[config.mk]
export PLATFORM = ihp-sg13g2
export DESIGN_NAME = sum_uart_reporter
export DESIGN_NICKNAME = d
export VERILOG_FILES = /design/src/rtl/sum_uart_reporter.sv
export SDC_FILE = /design/constraint.sdc
export NUM_CORES = 1
export LEC_CHECK = 0
export BUFFER_PORTS_ARGS = -buffer_cell sg13g2_buf_2
export CAP_MARGIN = 5
export CORE_UTILIZATION = 46
export DETAILED_ROUTE_END_ITERATION = 10
export GPL_TIMING_DRIVEN = 0
export HOLD_SLACK_MARGIN = 0.03
export PLACE_DENSITY = 0.75
export REMOVE_ABC_BUFFERS = 1
export SYNTH_ARGS = -nofsm -noshare
export SYNTH_HDL_FRONTEND = slang
export SYNTH_SLANG_ARGS = --single-unit
[constraint.sdc]
create_clock -name clk -period 1.3 [get_ports clk]
set_clock_uncertainty 0.2 [all_clocks]
set_input_delay 0.325 -clock clk [delete_from_list [all_inputs] [get_ports clk]]
set_output_delay 0.325 -clock clk [all_outputs]
set_load 0.01 [all_outputs]
[src/rtl/sum_uart_reporter.sv]
// sum_uart_reporter: latches two operands on active-low strobes, keeps their
// registered sum, and reports that sum over a UART as an uppercase hex line
// ("HH..\r\n", 8N1). Requests that arrive while a frame is on the wire are
// merged into one follow-up frame, which carries the sum current at its LOAD.
//
// Handshake: there is no valid/ready pair. A capture event is a one-cycle
// falling edge of a synchronized strobe. With uart_tx_en=1 it sets a sticky
// pending flag. The serializer consumes pending in LOAD.
module sum_uart_reporter #(
  parameter int DATA_W       = 4,
  parameter int CLKS_PER_BIT = 434
) (
  input  logic              clk,
  input  logic              reset_n,
  input  logic              save_a_n,
  input  logic              save_b_n,
  input  logic [DATA_W-1:0] data_input,
  input  logic              uart_tx_en,
  output logic              uart_txd,
  output logic              uart_tx_busy,
  output logic [DATA_W:0]   sum
);

  localparam int NDIG = (DATA_W + 1 + 3) / 4;
  localparam int PADW = NDIG * 4;
  localparam int BW   = (CLKS_PER_BIT > 1) ? $clog2(CLKS_PER_BIT) : 1;
  localparam int CW   = $clog2(NDIG + 2);
  localparam logic [BW-1:0] BAUD_LAST = BW'(CLKS_PER_BIT - 1);
  localparam logic [CW-1:0] CHAR_CR   = CW'(NDIG);
  localparam logic [CW-1:0] CHAR_LAST = CW'(NDIG + 1);

  typedef enum logic [2:0] {S_IDLE, S_LOAD, S_START, S_DATA, S_STOP} state_t;

  // ASCII code for character idx of a frame carrying val.
  function automatic logic [7:0] char_at(input logic [CW-1:0] idx,
                                         input logic [DATA_W:0] val);
    logic [PADW-1:0] pad;
    logic [3:0]      nib;
    int              sh;
    pad = PADW'(val);
    sh  = 0;
    nib = 4'h0;
    if (idx == CHAR_CR) begin
      char_at = 8'h0D;
    end else if (idx == CHAR_LAST) begin
      char_at = 8'h0A;
    end else begin
      sh  = 4 * (NDIG - 1 - int'(idx));
      nib = 4'(pad >> sh);
      char_at = (nib < 4'd10) ? (8'h30 + {4'h0, nib}) : (8'h37 + {4'h0, nib});
    end
  endfunction

  logic              r_a_s1, r_a_s2, r_a_hist;
  logic              r_b_s1, r_b_s2, r_b_hist;
  logic [DATA_W-1:0] r_a, r_b;
  logic [DATA_W:0]   r_sum;
  logic [DATA_W:0]   r_frame;
  logic              r_pending;
  state_t            r_state, w_state_next;
  logic [BW-1:0]     r_baud_cnt;
  logic [2:0]        r_bit_idx;
  logic [CW-1:0]     r_char_idx;
  logic [7:0]        r_shift;

  logic              w_a_evt, w_b_evt, w_baud_done;
  logic [CW-1:0]     w_char_next;

  assign w_a_evt     = r_a_hist & ~r_a_s2;
  assign w_b_evt     = r_b_hist & ~r_b_s2;
  assign w_baud_done = (r_baud_cnt == BAUD_LAST);
  assign w_char_next = r_char_idx + CW'(1);
  assign sum         = r_sum;

  // Two-flop synchronizers plus history flop; reset high so release is quiet.
  always_ff @(posedge clk or negedge reset_n) begin
    if (!reset_n) begin
      r_a_s1 <= 1'b1; r_a_s2 <= 1'b1; r_a_hist <= 1'b1;
      r_b_s1 <= 1'b1; r_b_s2 <= 1'b1; r_b_hist <= 1'b1;
    end else begin
      r_a_s1 <= save_a_n; r_a_s2 <= r_a_s1; r_a_hist <= r_a_s2;
      r_b_s1 <= save_b_n; r_b_s2 <= r_b_s1; r_b_hist <= r_b_s2;
    end
  end

  // Operand capture and registered full-carry sum.
  always_ff @(posedge clk or negedge reset_n) begin
    if (!reset_n) begin
      r_a   <= '0;
      r_b   <= '0;
      r_sum <= '0;
    end else begin
      if (w_a_evt) r_a <= data_input;
      if (w_b_evt) r_b <= data_input;
      r_sum <= {1'b0, r_a} + {1'b0, r_b};
    end
  end

  // Sticky frame request; a capture in the LOAD cycle wins over the clear.
  always_ff @(posedge clk or negedge reset_n) begin
    if (!reset_n) begin
      r_pending <= 1'b0;
    end else if (!uart_tx_en) begin
      r_pending <= 1'b0;
    end else if (w_a_evt || w_b_evt) begin
      r_pending <= 1'b1;
    end else if (r_state == S_LOAD) begin
      r_pending <= 1'b0;
    end
  end

  // Serializer state register.
  always_ff @(posedge clk or negedge reset_n) begin
    if (!reset_n) r_state <= S_IDLE;
    else          r_state <= w_state_next;
  end

  // Serializer next-state and line outputs.
  always_comb begin
    w_state_next = r_state;
    uart_txd     = 1'b1;
    uart_tx_busy = 1'b0;
    unique case (r_state)
      S_IDLE: begin
        if (r_pending) w_state_next = S_LOAD;
      end
      S_LOAD: begin
        w_state_next = S_START;
      end
      S_START: begin
        uart_txd     = 1'b0;
        uart_tx_busy = 1'b1;
        if (w_baud_done) w_state_next = S_DATA;
      end
      S_DATA: begin
        uart_txd     = r_shift[0];
        uart_tx_busy = 1'b1;
        if (w_baud_done && (r_bit_idx == 3'd7)) w_state_next = S_STOP;
      end
      S_STOP: begin
        uart_tx_busy = 1'b1;
        if (w_baud_done) begin
          w_state_next = (r_char_idx == CHAR_LAST) ? S_IDLE : S_START;
        end
      end
      default: w_state_next = S_IDLE;
    endcase
  end

  // Bit timing, bit/char counters, snapshot and character shift register.
  always_ff @(posedge clk or negedge reset_n) begin
    if (!reset_n) begin
      r_baud_cnt <= '0;
      r_bit_idx  <= '0;
      r_char_idx <= '0;
      r_shift    <= 8'hFF;
      r_frame    <= '0;
    end else begin
      unique case (r_state)
        S_LOAD: begin
          r_frame    <= r_sum;
          r_char_idx <= '0;
          r_shift    <= char_at('0, r_sum);
          r_baud_cnt <= '0;
          r_bit_idx  <= '0;
        end
        S_START: begin
          r_baud_cnt <= w_baud_done ? '0 : r_baud_cnt + BW'(1);
        end
        S_DATA: begin
          if (w_baud_done) begin
            r_baud_cnt <= '0;
            r_bit_idx  <= r_bit_idx + 3'd1;
            r_shift    <= {1'b0, r_shift[7:1]};
          end else begin
            r_baud_cnt <= r_baud_cnt + BW'(1);
          end
        end
        S_STOP: begin
          if (w_baud_done) begin
            r_baud_cnt <= '0;
            if (r_char_idx != CHAR_LAST) begin
              r_char_idx <= w_char_next;
              r_shift    <= char_at(w_char_next, r_frame);
            end
          end else begin
            r_baud_cnt <= r_baud_cnt + BW'(1);
          end
        end
        default: begin
          r_baud_cnt <= '0;
        end
      endcase
    end
  end

endmodule

==> metrics.md, run 1 <==
| Metric | Value |
|---|---|
| Hold_ws | 0.0957 ns |
| Wirelength, routed | 6970 um |
| Post-synth top cells | 50 x dfrbpq_1, 25 x nor2_1, 18 x mux2_1 |
| Slowest CP cell | dfrbpq_1 |
| Fmax achieved | 723 MHz |
| Worst Path Arrival | 1.31 ns |
| Ratio of total power to cell area | 778 nW/um2 |
| Antenna violations before repair | 0 |
| GRT overflow | 0 |
| Most common cell in the synthesized netlist | dfrbpq_1 |
| Max Slew Vio Count | 0 |
| Die ar. | 17100 um2 |
| Crit start category | register |
| Post-route cell area | 5210 um2 |
| Deepest clock path buffer count | 2 |
| Overall Global Routing Usage | 5.72% |
| Min cycle time layout | 1.38 ns |
| CTS sink count | 50 |
| Final worst-path cycle share | 106% |
| Failing checks | negative setup slack |
| Residual DRC count | 0 |
| RSZ-0062 raised after global routing | yes |
| CTS Buf Count | 9 |
| Synth unique cells | 30 |
| Ant diodes | 0 |
| CP Data Required Time | 1.22 ns |
| Row cnt | 25 |
| Fin nets | 309 |
| Syn avg cell area | 19.2 um2 |
| Yosys reg bits | 50 |
| First-pass GRT wire length | 10900 um |
| Kind of critical path | register to register |
| Area Growth Syn to Fin | 23.2% |
| Antenna-violating nets left | 0 |
| Drt wl/cell | 22.9 um |
| Slew headroom | 88.4% |
| CP Capture Type | register |
| CTS clock-pin slew for the worst setup and hold paths | 0.05 ns |
| Pins over their fanout limit | 0 |
| Vias in the first global route | 1817 |
| Area leader, netlist | dfrbpq_1 |
| Final setup violating endpoints | 9 |
| VDD IR max | 0.00554 V |
| Top FF cell, synth | dfrbpq_1 |
| Tot Pwr | 4.06 mW |
| Tap cells | 0 |
| H-tree depth | 3 |
| Hold Path Class | input pin to register |
| CTS tree | built |
| Synth Cell Area | 4230 um2 |
| Place WS | -0.425 ns |
| Post-synthesis instance total | 221 |
| Sequential fraction of the synthesis area | 57.9% |
| Later-pin clock latency in the skew report | 0.23 ns |
| Largest cells by area after synthesis | dfrbpq_1 58%, mux2_1 7.7%, nor2_1 4.3% |
| Yosys Warn Count | 1 |
| Chip Height | 131 um |
| Slowest stage delay, CP | 0.19 ns |
| Largest net degree at the start of global routing | 9 |
| DR vias | 1803 |
| Status | finished, violations left |
| Initial core utilization | 46.9% |
| RD Place Congestion | 0.473 |
| # port buffers | 15 |
| Top cell by count, worst path | buf_2 |
| Final hold violations | 0 |
| IO Count | 16 |
| Crit path setup slack, layout | -0.0829 ns |
| Max Cap Viol | 0 |
| Cells along the critical path | and4_1, nand4_1, buf_2, a22oi_1, buf_2, buf_8, mux2_2 |
| Slew @ Worst Pin | 0.292 ns |
| Layout Utilization | 57.8% |
| Die Width | 131 um |
| Root Driver | buf_4 |
| Core ar. | 9030 um2 |
| Share of the synthesized area in the top cell type | 57.9% |
| Leakage | 274 nW |
| Pre-antenna DRT Iters | 4 |
| Initial drt markers | 95 |
| Share of cells above drive strength 1 | 23.4% |
| Worst Path Max Fanout | 8 |
| Post-DP Area | 4410 um2 |
| HPWL Detailed | 4490 um |
| Post-DR vias/cell | 5.93 |
| Fillcell total | 464 |
[placed cells by master, fill, tap and decap left out, types with 8 or more instances in the layout]
cell	n
dfrbpq_1	45
buf_1	33
buf_2	26
inv_1	19
mux2_1	18
nor2_1	17
a21oi_1	13
o21ai_1	13
nor2_2	9
buf_4	9
xor2_1	8
xnor2_1	8
nand2_1	8
nand2b_1	8
[critical path: cells and delay by family, from the launching register on]
family / cells / cell delay, ns
AND/OR/NAND/NOR: 2 / 0.32
buffers and inverters: 3 / 0.32
flip-flops: 1 / 0.19
multiplexers: 1 / 0.17
AO/OA/AOI/OAI: 1 / 0.09
[worst paths after layout]
| kind | slack [ns] | start | to | cells after the start |
|---|---|---|---|---|
| min reg2reg | 0.1 | r_shift[7]$_DFFE_PN1P_ | r_shift[7]$_DFFE_PN1P_ | 2 |
| max reg2reg | -0.08 | r_baud_cnt[4]$_DFF_PN0_ | r_shift[0]$_DFFE_PN1P_ | 7 |
| max in group asynchronous | 0.09 | reset_n | r_b[3]$_DFFE_PN0P_ | 5 |
| max | -0.08 | r_baud_cnt[4]$_DFF_PN0_ | r_shift[0]$_DFFE_PN1P_ | 7 |
| min in group asynchronous | 0.21 | reset_n | r_state[2]$_DFFE_PN0P_ | 2 |
| min | 0.1 | data_input[0] | r_a[0]$_DFFE_PN0P_ | 2 |
[per-layer routing]
layer / track usage [%] / routed length [um] / vias up
Metal3: 8.32 / 2840 / 34
Metal1: - / - / 960
Metal2: 15.4 / 3990 / 809
Metal5: 0 / 0 / -
Metal4: 0.0827 / 129 / 0
[per-stage QoR]
step                      instances  setup TNS [ns]
final                           304          -0.443
after global routing            304           -1.09
after CTS                       287          -0.377
after detailed placement        246           -7.69
after global placement          230           -6.45
after floorplan                 215          -0.604
[area by class of cell]
cell class / count / area [um2] / area share, %
sequential: 50 / 2460 / 47.1
multi-input combinational: 150 / 1710 / 32.7
clock buffer: 9 / 131 / 2.51
clock inverter: 6 / 32.7 / 0.626
inverter: 15 / 85.3 / 1.64
timing repair buffer: 74 / 800 / 15.3
[kinds of logic after synthesis]
logic type | after synthesis | synth area share (%)
buffers and inverters | 21 | 3.60
DFF | 50 | 57.9
muxes | 19 | 8.19
xor gates and xnor gates | 16 | 5.49
AOI/OAI and AO/OA | 38 | 8.95
and+or+nand+nor | 77 | 15.9
[power breakdown]
part           switching, mW  total, mW  internal [mW]
sequential             0.187       2.68           2.50
clock                  0.329      0.598          0.269
combinational          0.378      0.777          0.398
total                  0.895       4.06           3.16
[what timing repair did]
action,CTS,global route
hold endpoints to repair,6,1
gates cloned,0,0
setup endpoints to repair,32,34
hold buffers,6,1
setup buffers,20,19
resized for setup,37,19
pin swaps,7,11
[sequential cells by signal, summed over array words and instances (netlist names), 2 cells and up]
register and count:
r_a 4, r_b 4, r_baud_cnt 9, r_bit_idx 3, r_char_idx 2, r_frame 5, r_shift 8, r_state 3
sum 5
Note: power is estimated with default switching activity, not from simulation.
==> run 2: changes to the inputs <==
--- a/config.mk
+++ b/config.mk
@@ -7,12 +7,15 @@
 export LEC_CHECK = 0
 export BUFFER_PORTS_ARGS = -buffer_cell sg13g2_buf_2
 export CAP_MARGIN = 5
-export CORE_UTILIZATION = 46
+export CELL_PAD_IN_SITES_DETAIL_PLACEMENT = 0
+export CELL_PAD_IN_SITES_GLOBAL_PLACEMENT = 1
+export CORE_UTILIZATION = 44
 export DETAILED_ROUTE_END_ITERATION = 10
 export GPL_TIMING_DRIVEN = 0
 export HOLD_SLACK_MARGIN = 0.03
-export PLACE_DENSITY = 0.75
+export PLACE_DENSITY = 0.84
 export REMOVE_ABC_BUFFERS = 1
+export SLEW_MARGIN = 20
 export SYNTH_ARGS = -nofsm -noshare
 export SYNTH_HDL_FRONTEND = slang
 export SYNTH_SLANG_ARGS = --single-unit
==> metrics.md, run 2 (synthesis results as in run 1) <==
| Metric | Value |
|---|---|
| Multi-input gate area | 1670 um2 (-2.1%) |
| CP startpoint | r_baud_cnt[4]$_DFF_PN0_ |
| Layout Utilization | 54.3% (-3.4 points) |
| Area Growth Syn to Fin | 18.2% |
| Final hold violations | 0 (unchanged) |
| Largest net degree at the start of global routing | 9 (unchanged) |
| Final worst-path cycle share | 107% (+0.92 points) |
| H-tree depth | 3 (unchanged) |
| Core ar. | 9210 um2 (+2.0%) |
| Logic pwr share | 17.4% (-1.7 points) |
| Tap cells | 0 (unchanged) |
| Largest registers | r_baud_cnt (9), r_shift (8) |
| Root Driver | buf_4 |
| Largest register FFs | 9 (unchanged) |
| RSZ-0062 raised after global routing | yes |
| Reg-to-Reg End | r_shift[0]$_DFFE_PN1P_ |
| Die ar. | 17700 um2 (+3.3%) |
| Hold Path Class | input pin to register |
| Setup TNS | -0.577 ns (-0.134 ns) |
| Later-pin clock latency in the skew report | 0.23 ns (about the same) |
| Share of cells above drive strength 1 | 16.6% (-6.7 points) |
| Failing checks | negative setup slack |
| Post-route cell area | 5000 um2 (-4.1%) |
| # port buffers | 15 (unchanged) |
| Final setup violating endpoints | 12 (+3) |
| IO Count | 16 (unchanged) |
| Overall Global Routing Usage | 5.45% (-0.27 points) |
| WL Metal2 | 3600 um (-9.8%) |
| Most common cell after layout, fill and taps aside | dfrbpq_1 |
| Initial drt markers | 69 (-27%) |
| Antenna violations before repair | 0 (unchanged) |
| Chip Height | 133 um (+1.6%) |
| CP endpoint | r_shift[0]$_DFFE_PN1P_ |
| R2R cell count | 5 (-2) |
| Routed length on Metal4 | 184 um (+43%) |
| Reg area | 2460 um2 (unchanged) |
| Pins over their fanout limit | 0 (unchanged) |
| CTS sink count | 50 (unchanged) |
| Residual DRC count | 0 (unchanged) |
| Sw frac | 20.9% (-1.2 points) |
| Routed wl Metal3 | 2800 um (-1.7%) |
| Min cycle time layout | 1.39 ns (+0.0120 ns) |
| Crit start category | register |
| Power Internal | 3.13 mW (-1.1%) |
| Wirelength, routed | 6580 um (-5.5%) |
| Antenna-violating nets left | 0 (unchanged) |
| Worst Path Max Fanout | 7 (-1) |
| Worst reg-to-reg setup slack | -0.09 ns (about the same) |
| Ant diodes | 0 (unchanged) |
| GRT overflow | 0 (unchanged) |
| CTS Buf Count | 9 (unchanged) |
| Max Slew Vio Count | 0 (unchanged) |
| Leakage | 290 nW (+5.7%) |
| Crit path setup slack, layout | -0.0949 ns (-0.0120 ns) |
| First-pass GRT wire length | 10800 um (-1.2%) |
| CP Data Required Time | 1.22 ns (about the same) |
| Kind of critical path | register to register |
| Max Cap Viol | 0 (unchanged) |
| Worst Path Arrival | 1.31 ns (about the same) |
| Slew @ Worst Pin | 0.321 ns (+0.0296 ns) |
| HPWL Detailed | 4630 um (+3.0%) |
| RD Place Congestion | 0.471 (-0.42%) |
| Most flops, register | r_baud_cnt |
| Tot Pwr | 3.95 mW (-2.6%) |
| Fin nets | 300 (-2.9%) |
| Non-filler instance count after layout | 295 (-3.0%) |
| Slew headroom | 87.2% (-1.2 points) |
| Fmax achieved | 717 MHz (-0.86%) |
| Row cnt | 25 (unchanged) |
| Placed insts | 245 (-0.41%) |
| Drt wl/cell | 22.3 um (-2.6%) |
| Vias in the first global route | 1823 (+0.33%) |
| Commonest cells after routing, fill and taps aside | 45 x dfrbpq_1, 36 x buf_1, 22 x nor2_1, 19 x inv_1 |
| Status | finished, violations left |
| Initial core utilization | 46.0% (-0.92 points) |
| Die Width | 133 um (+1.6%) |
| VDD IR max | 0.00424 V (-23%) |
| Post-DR vias/cell | 5.82 (-1.9%) |
| CP Capture Type | register |
| Fillcell total | 512 (+10%) |
| Post-DP Area | 4410 um2 (-0.16%) |
| CTS tree | built |
| Deepest clock path buffer count | 2 (unchanged) |
| Ratio of total power to cell area | 790 nW/um2 (+1.5%) |
| CTS clock-pin slew for the worst setup and hold paths | 0.05 ns (about the same) |
| Pre-antenna DRT Iters | 4 (unchanged) |
| Register share of total power | 67.5% (+1.4 points) |
| Psw | 0.824 mW (-7.9%) |
| Clock power share | 15.1% (+0.4 points) |
| Critical R2R Launch | r_baud_cnt[4]$_DFF_PN0_ |
| DR vias | 1716 (-4.8%) |
[run 2: what timing repair did]
action                                  in CTS  in global routing
hold buffers                                 6                  1
cloned                                       0                  0
endpoints found under the hold margin        6                  1
gates resized for setup                     21                 10
endpoints found under the setup margin      24                 20
pin swaps                                    5                  7
setup buffers                               16                 14
[run 2: worst min-delay path by stage]
stage,from,to,depth (start not counted),slack [ns]
2_1_floorplan,r_a_s1$_DFF_PN1_,r_a_s2$_DFF_PN1_,0,-0.02
3_3_place_gp,r_a_s1$_DFF_PN1_,r_a_s2$_DFF_PN1_,0,-0.01
3_5_place_dp,r_b_s1$_DFF_PN1_,r_b_s2$_DFF_PN1_,0,-0.01
4_1_cts,uart_tx_en,r_pending$_DFFE_PN0P_,2,0.04
5_1_grt,data_input[0],r_b[0]$_DFFE_PN0P_,2,0.06
6_report,data_input[0],r_a[0]$_DFFE_PN0P_,2,0.09
[run 2: worst max-delay path, stage by stage, from the launching register on]
cell and delay, ns:
dfrbpq_1 0.19, and4_1 0.17, nand4_1 0.19, a22oi_1 0.18, buf_4 0.16, mux2_2 0.18
[run 2: layout make-up]
cell class	count	area share, %
Timing Repair Buffer	65	12.5
Sequential cell	50	49.1
Inverter	15	1.70
Multi-Input combinational cell	150	33.4
Clock buffer	9	2.61
Clock inverter	6	0.653
[run 2: through the flow]
step | hold WS (ns) | setup slack (ns)
CTS | 0.0370 | -0.101
global route | 0.0615 | -0.152
floorplan | -0.0164 | -0.132
finish | 0.0902 | -0.0949
detailed placement | -0.0129 | -0.443
global placement | -0.0142 | -0.395
[run 2: layer usage]
| layer | share of wire [%] | up-vias | global-route usage, % |
|---|---|---|---|
| Metal3 | 42 | 29 | 8.09 |
| Metal1 | - | 938 | - |
| Metal5 | 0 | - | 0 |
| Metal2 | 55 | 749 | 14.5 |
| Metal4 | 2.8 | 0 | 0 |
[run 2: power groups by stage]
stage | Clock [mW] | Sequential (mW) | Combinational [mW]
final | 0.598 | 2.67 | 0.688
after CTS | 0.620 | 2.67 | 0.654
after detailed placement | 0 | 2.69 | 0.578
after floorplan | 0 | 2.66 | 0.398
after global placement | 0 | 2.68 | 0.545
after global routing | 0.678 | 2.70 | 0.767
==> run 3: changes to the inputs <==
==> constraint.sdc (replaced) <==
create_clock -name clk -period 1.1 [get_ports clk]
set_clock_uncertainty 0.2 [all_clocks]
set_input_delay 0.275 -clock clk [delete_from_list [all_inputs] [get_ports clk]]
set_output_delay 0.275 -clock clk [all_outputs]
set_load 0.01 [all_outputs]
==> metrics.md, run 3 (synthesis results as in run 1) <==
| Metric | Value |
|---|---|
| Status | finished, violations left |
| Failing checks | negative setup slack |
| Setup TNS | -6.33 ns (-5.75 ns) |
| GRT overflow | 0 (unchanged) |
| Die ar. | 17700 um2 (unchanged) |
| Most flops, register | r_baud_cnt |
| Worst Path Arrival | 1.40 ns (+0.09 ns) |
| DR vias | 1839 (+7.2%) |
| RSZ-0062 raised after global routing | yes |
| Tap cells | 0 (unchanged) |
| First-pass GRT wire length | 11500 um (+6.7%) |
| Post-DR vias/cell | 5.91 (+1.7%) |
| Max Slew Vio Count | 0 (unchanged) |
| H-tree depth | 3 (unchanged) |
| Area Growth Syn to Fin | 28.8% |
| Min-Delay Endpoint | sum[0]$_DFF_PN0_ |
| Ratio of total power to cell area | 919 nW/um2 (+16%) |
| Deepest clock path buffer count | 2 (unchanged) |
| Overall Global Routing Usage | 5.80% (+0.35 points) |
| Antenna violations before repair | 0 (unchanged) |
| Hold-critical path depth | 1 (-1) |
| CTS sink count | 50 (unchanged) |
| Critical path's top delay family | buffers and inverters |
| Commonest cells after routing, fill and taps aside | 41 x dfrbpq_1, 36 x buf_1, 21 x inv_1, 21 x buf_2, 18 x mux2_1 |
| Final hold violations | 0 (unchanged) |
| Drt wl/cell | 24.4 um (+9.2%) |
| Worst reg-to-reg setup slack | -0.38 ns (-0.28 ns) |
| Place WS | -0.643 ns (-0.200 ns) |
| Slowest stage delay, CP | 0.20 ns (about the same) |
| R2R cell count | 7 (+2) |
| CTS Buf Count | 9 (unchanged) |
| Fin nets | 316 (+5.3%) |
| Crit path setup slack, layout | -0.376 ns (-0.281 ns) |
| Wirelength, routed | 7580 um (+15%) |
| Most common cell after layout, fill and taps aside | dfrbpq_1 |
| CTS clock-pin slew for the worst setup and hold paths | 0.05 ns (about the same) |
| Reg-to-Reg End | r_shift[0]$_DFFE_PN1P_ |
| Slew headroom | 87.6% (+0.44 points) |
| Cells along the critical path | buf_8, nand2b_2, buf_8, nand2b_1, a22oi_1, buf_4, mux2_2 |
| Initial drt markers | 94 (+36%) |
| Worst Path Max Fanout | 7 (unchanged) |
| RD Place Congestion | 0.471 (unchanged) |
| Fmax achieved | 678 MHz (-5.5%) |
| Post-DP Area | 4410 um2 (unchanged) |
| CP Capture Type | register |
| Later-pin clock latency in the skew report | 0.24 ns (about the same) |
| Slowest CP cell | dfrbpq_2 |
| Post-route cell area | 5450 um2 (+9.0%) |
| Max Cap Viol | 0 (unchanged) |
| HPWL Detailed | 4630 um (unchanged) |
| Share of cells above drive strength 1 | 24.4% (+7.8 points) |
| Core ar. | 9210 um2 (unchanged) |
| Min cycle time layout | 1.48 ns (+0.0807 ns) |
| VDD IR max | 0.00647 V (+53%) |
| Slew @ Worst Pin | 0.310 ns (-0.0111 ns) |
| Largest register FFs | 9 (unchanged) |
| Layout Utilization | 59.2% (+4.9 points) |
| Vias in the first global route | 1898 (+4.1%) |
| # port buffers | 15 (unchanged) |
| Ant diodes | 0 (unchanged) |
| Row cnt | 25 (unchanged) |
| Final setup violating endpoints | 29 (+17) |
| Leakage | 280 nW (-3.3%) |
| IO Count | 16 (unchanged) |
| Worst hold start | r_b[0]$_DFFE_PN0P_ |
| Final worst-path cycle share | 134% (+27 points) |
| Residual DRC count | 0 (unchanged) |
| Antenna-violating nets left | 0 (unchanged) |
| Largest registers | r_baud_cnt (9), r_shift (8) |
| Die Width | 133 um (unchanged) |
| Hold Path Class | register to register |
| CTS tree | built |
| Kind of critical path | register to register |
| Crit path buffers/inverters | 3 (+2) |
| Crit start category | register |
| Chip Height | 133 um (unchanged) |
| Pins over their fanout limit | 0 (unchanged) |
| CP Data Required Time | 1.02 ns (-0.20 ns) |
| Initial core utilization | 46.0% (unchanged) |
| Largest net degree at the start of global routing | 9 (unchanged) |
| Critical R2R Launch | r_state[2]$_DFFE_PN0P_ |
| Root Driver | buf_4 |
| Pre-antenna DRT Iters | 4 (unchanged) |
| Top cell by count, worst path | buf_8 |
[run 3: routing by layer]
metal | GRT usage (%) | up-vias | part of all wire, % | wire, um
Metal5 | 0 | - | 0 | 0
Metal4 | 0 | 0 | 5.8 | 437
Metal3 | 8.29 | 63 | 40 | 3010
Metal2 | 15.8 | 801 | 55 | 4130
Metal1 | - | 975 | - | -
[run 3: worst max path at each step]
stage	start	endpoint	cells after the start
after floorplan	r_state[2]$_DFFE_PN0P_	r_shift[0]$_DFFE_PN1P_	4
after global placement	r_state[2]$_DFFE_PN0P_	r_shift[0]$_DFFE_PN1P_	4
after detailed placement	r_state[2]$_DFFE_PN0P_	r_shift[0]$_DFFE_PN1P_	7
after CTS	r_baud_cnt[4]$_DFF_PN0_	r_shift[0]$_DFFE_PN1P_	5
after global routing	r_char_idx[0]$_DFFE_PN0P_	r_shift[0]$_DFFE_PN1P_	6
final	r_state[2]$_DFFE_PN0P_	r_shift[0]$_DFFE_PN1P_	7
[run 3: timing repair]
action | CTS | global route
hold buffers | 8 | 3
setup buffers | 30 | 21
endpoints found under the hold margin | 8 | 6
setup endpoints to repair | 30 | 35
resized for setup | 40 | 30
pin swaps | 15 | 12
[run 3: where the power goes]
part	internal (mW)	total [mW]	switching, mW
logic	0.662	1.12	0.455
registers	2.96	3.18	0.215
clock network	0.318	0.718	0.400
[run 3: per-stage QoR]
step / hold WS (ns) / cells / total power [mW]
2_1_floorplan: -0.0164 / 215 / 3.61
3_3_place_gp: -0.0142 / 230 / 3.82
3_5_place_dp: -0.0129 / 245 / 3.86
4_1_cts: 0.0304 / 296 / 4.71
5_1_grt: 0.117 / 311 / 5.23
6_report: 0.0978 / 311 / 5.01
[run 3: layout make-up]
type                            count  area [um2]
Inverter                           15        81.6
Multi-Input combinational cell    150        1720
Sequential cell                    50        2470
Clock buffer                        9         131
Fill cell                         452        3760
Clock inverter                      6        32.7
Timing Repair Buffer               81        1020
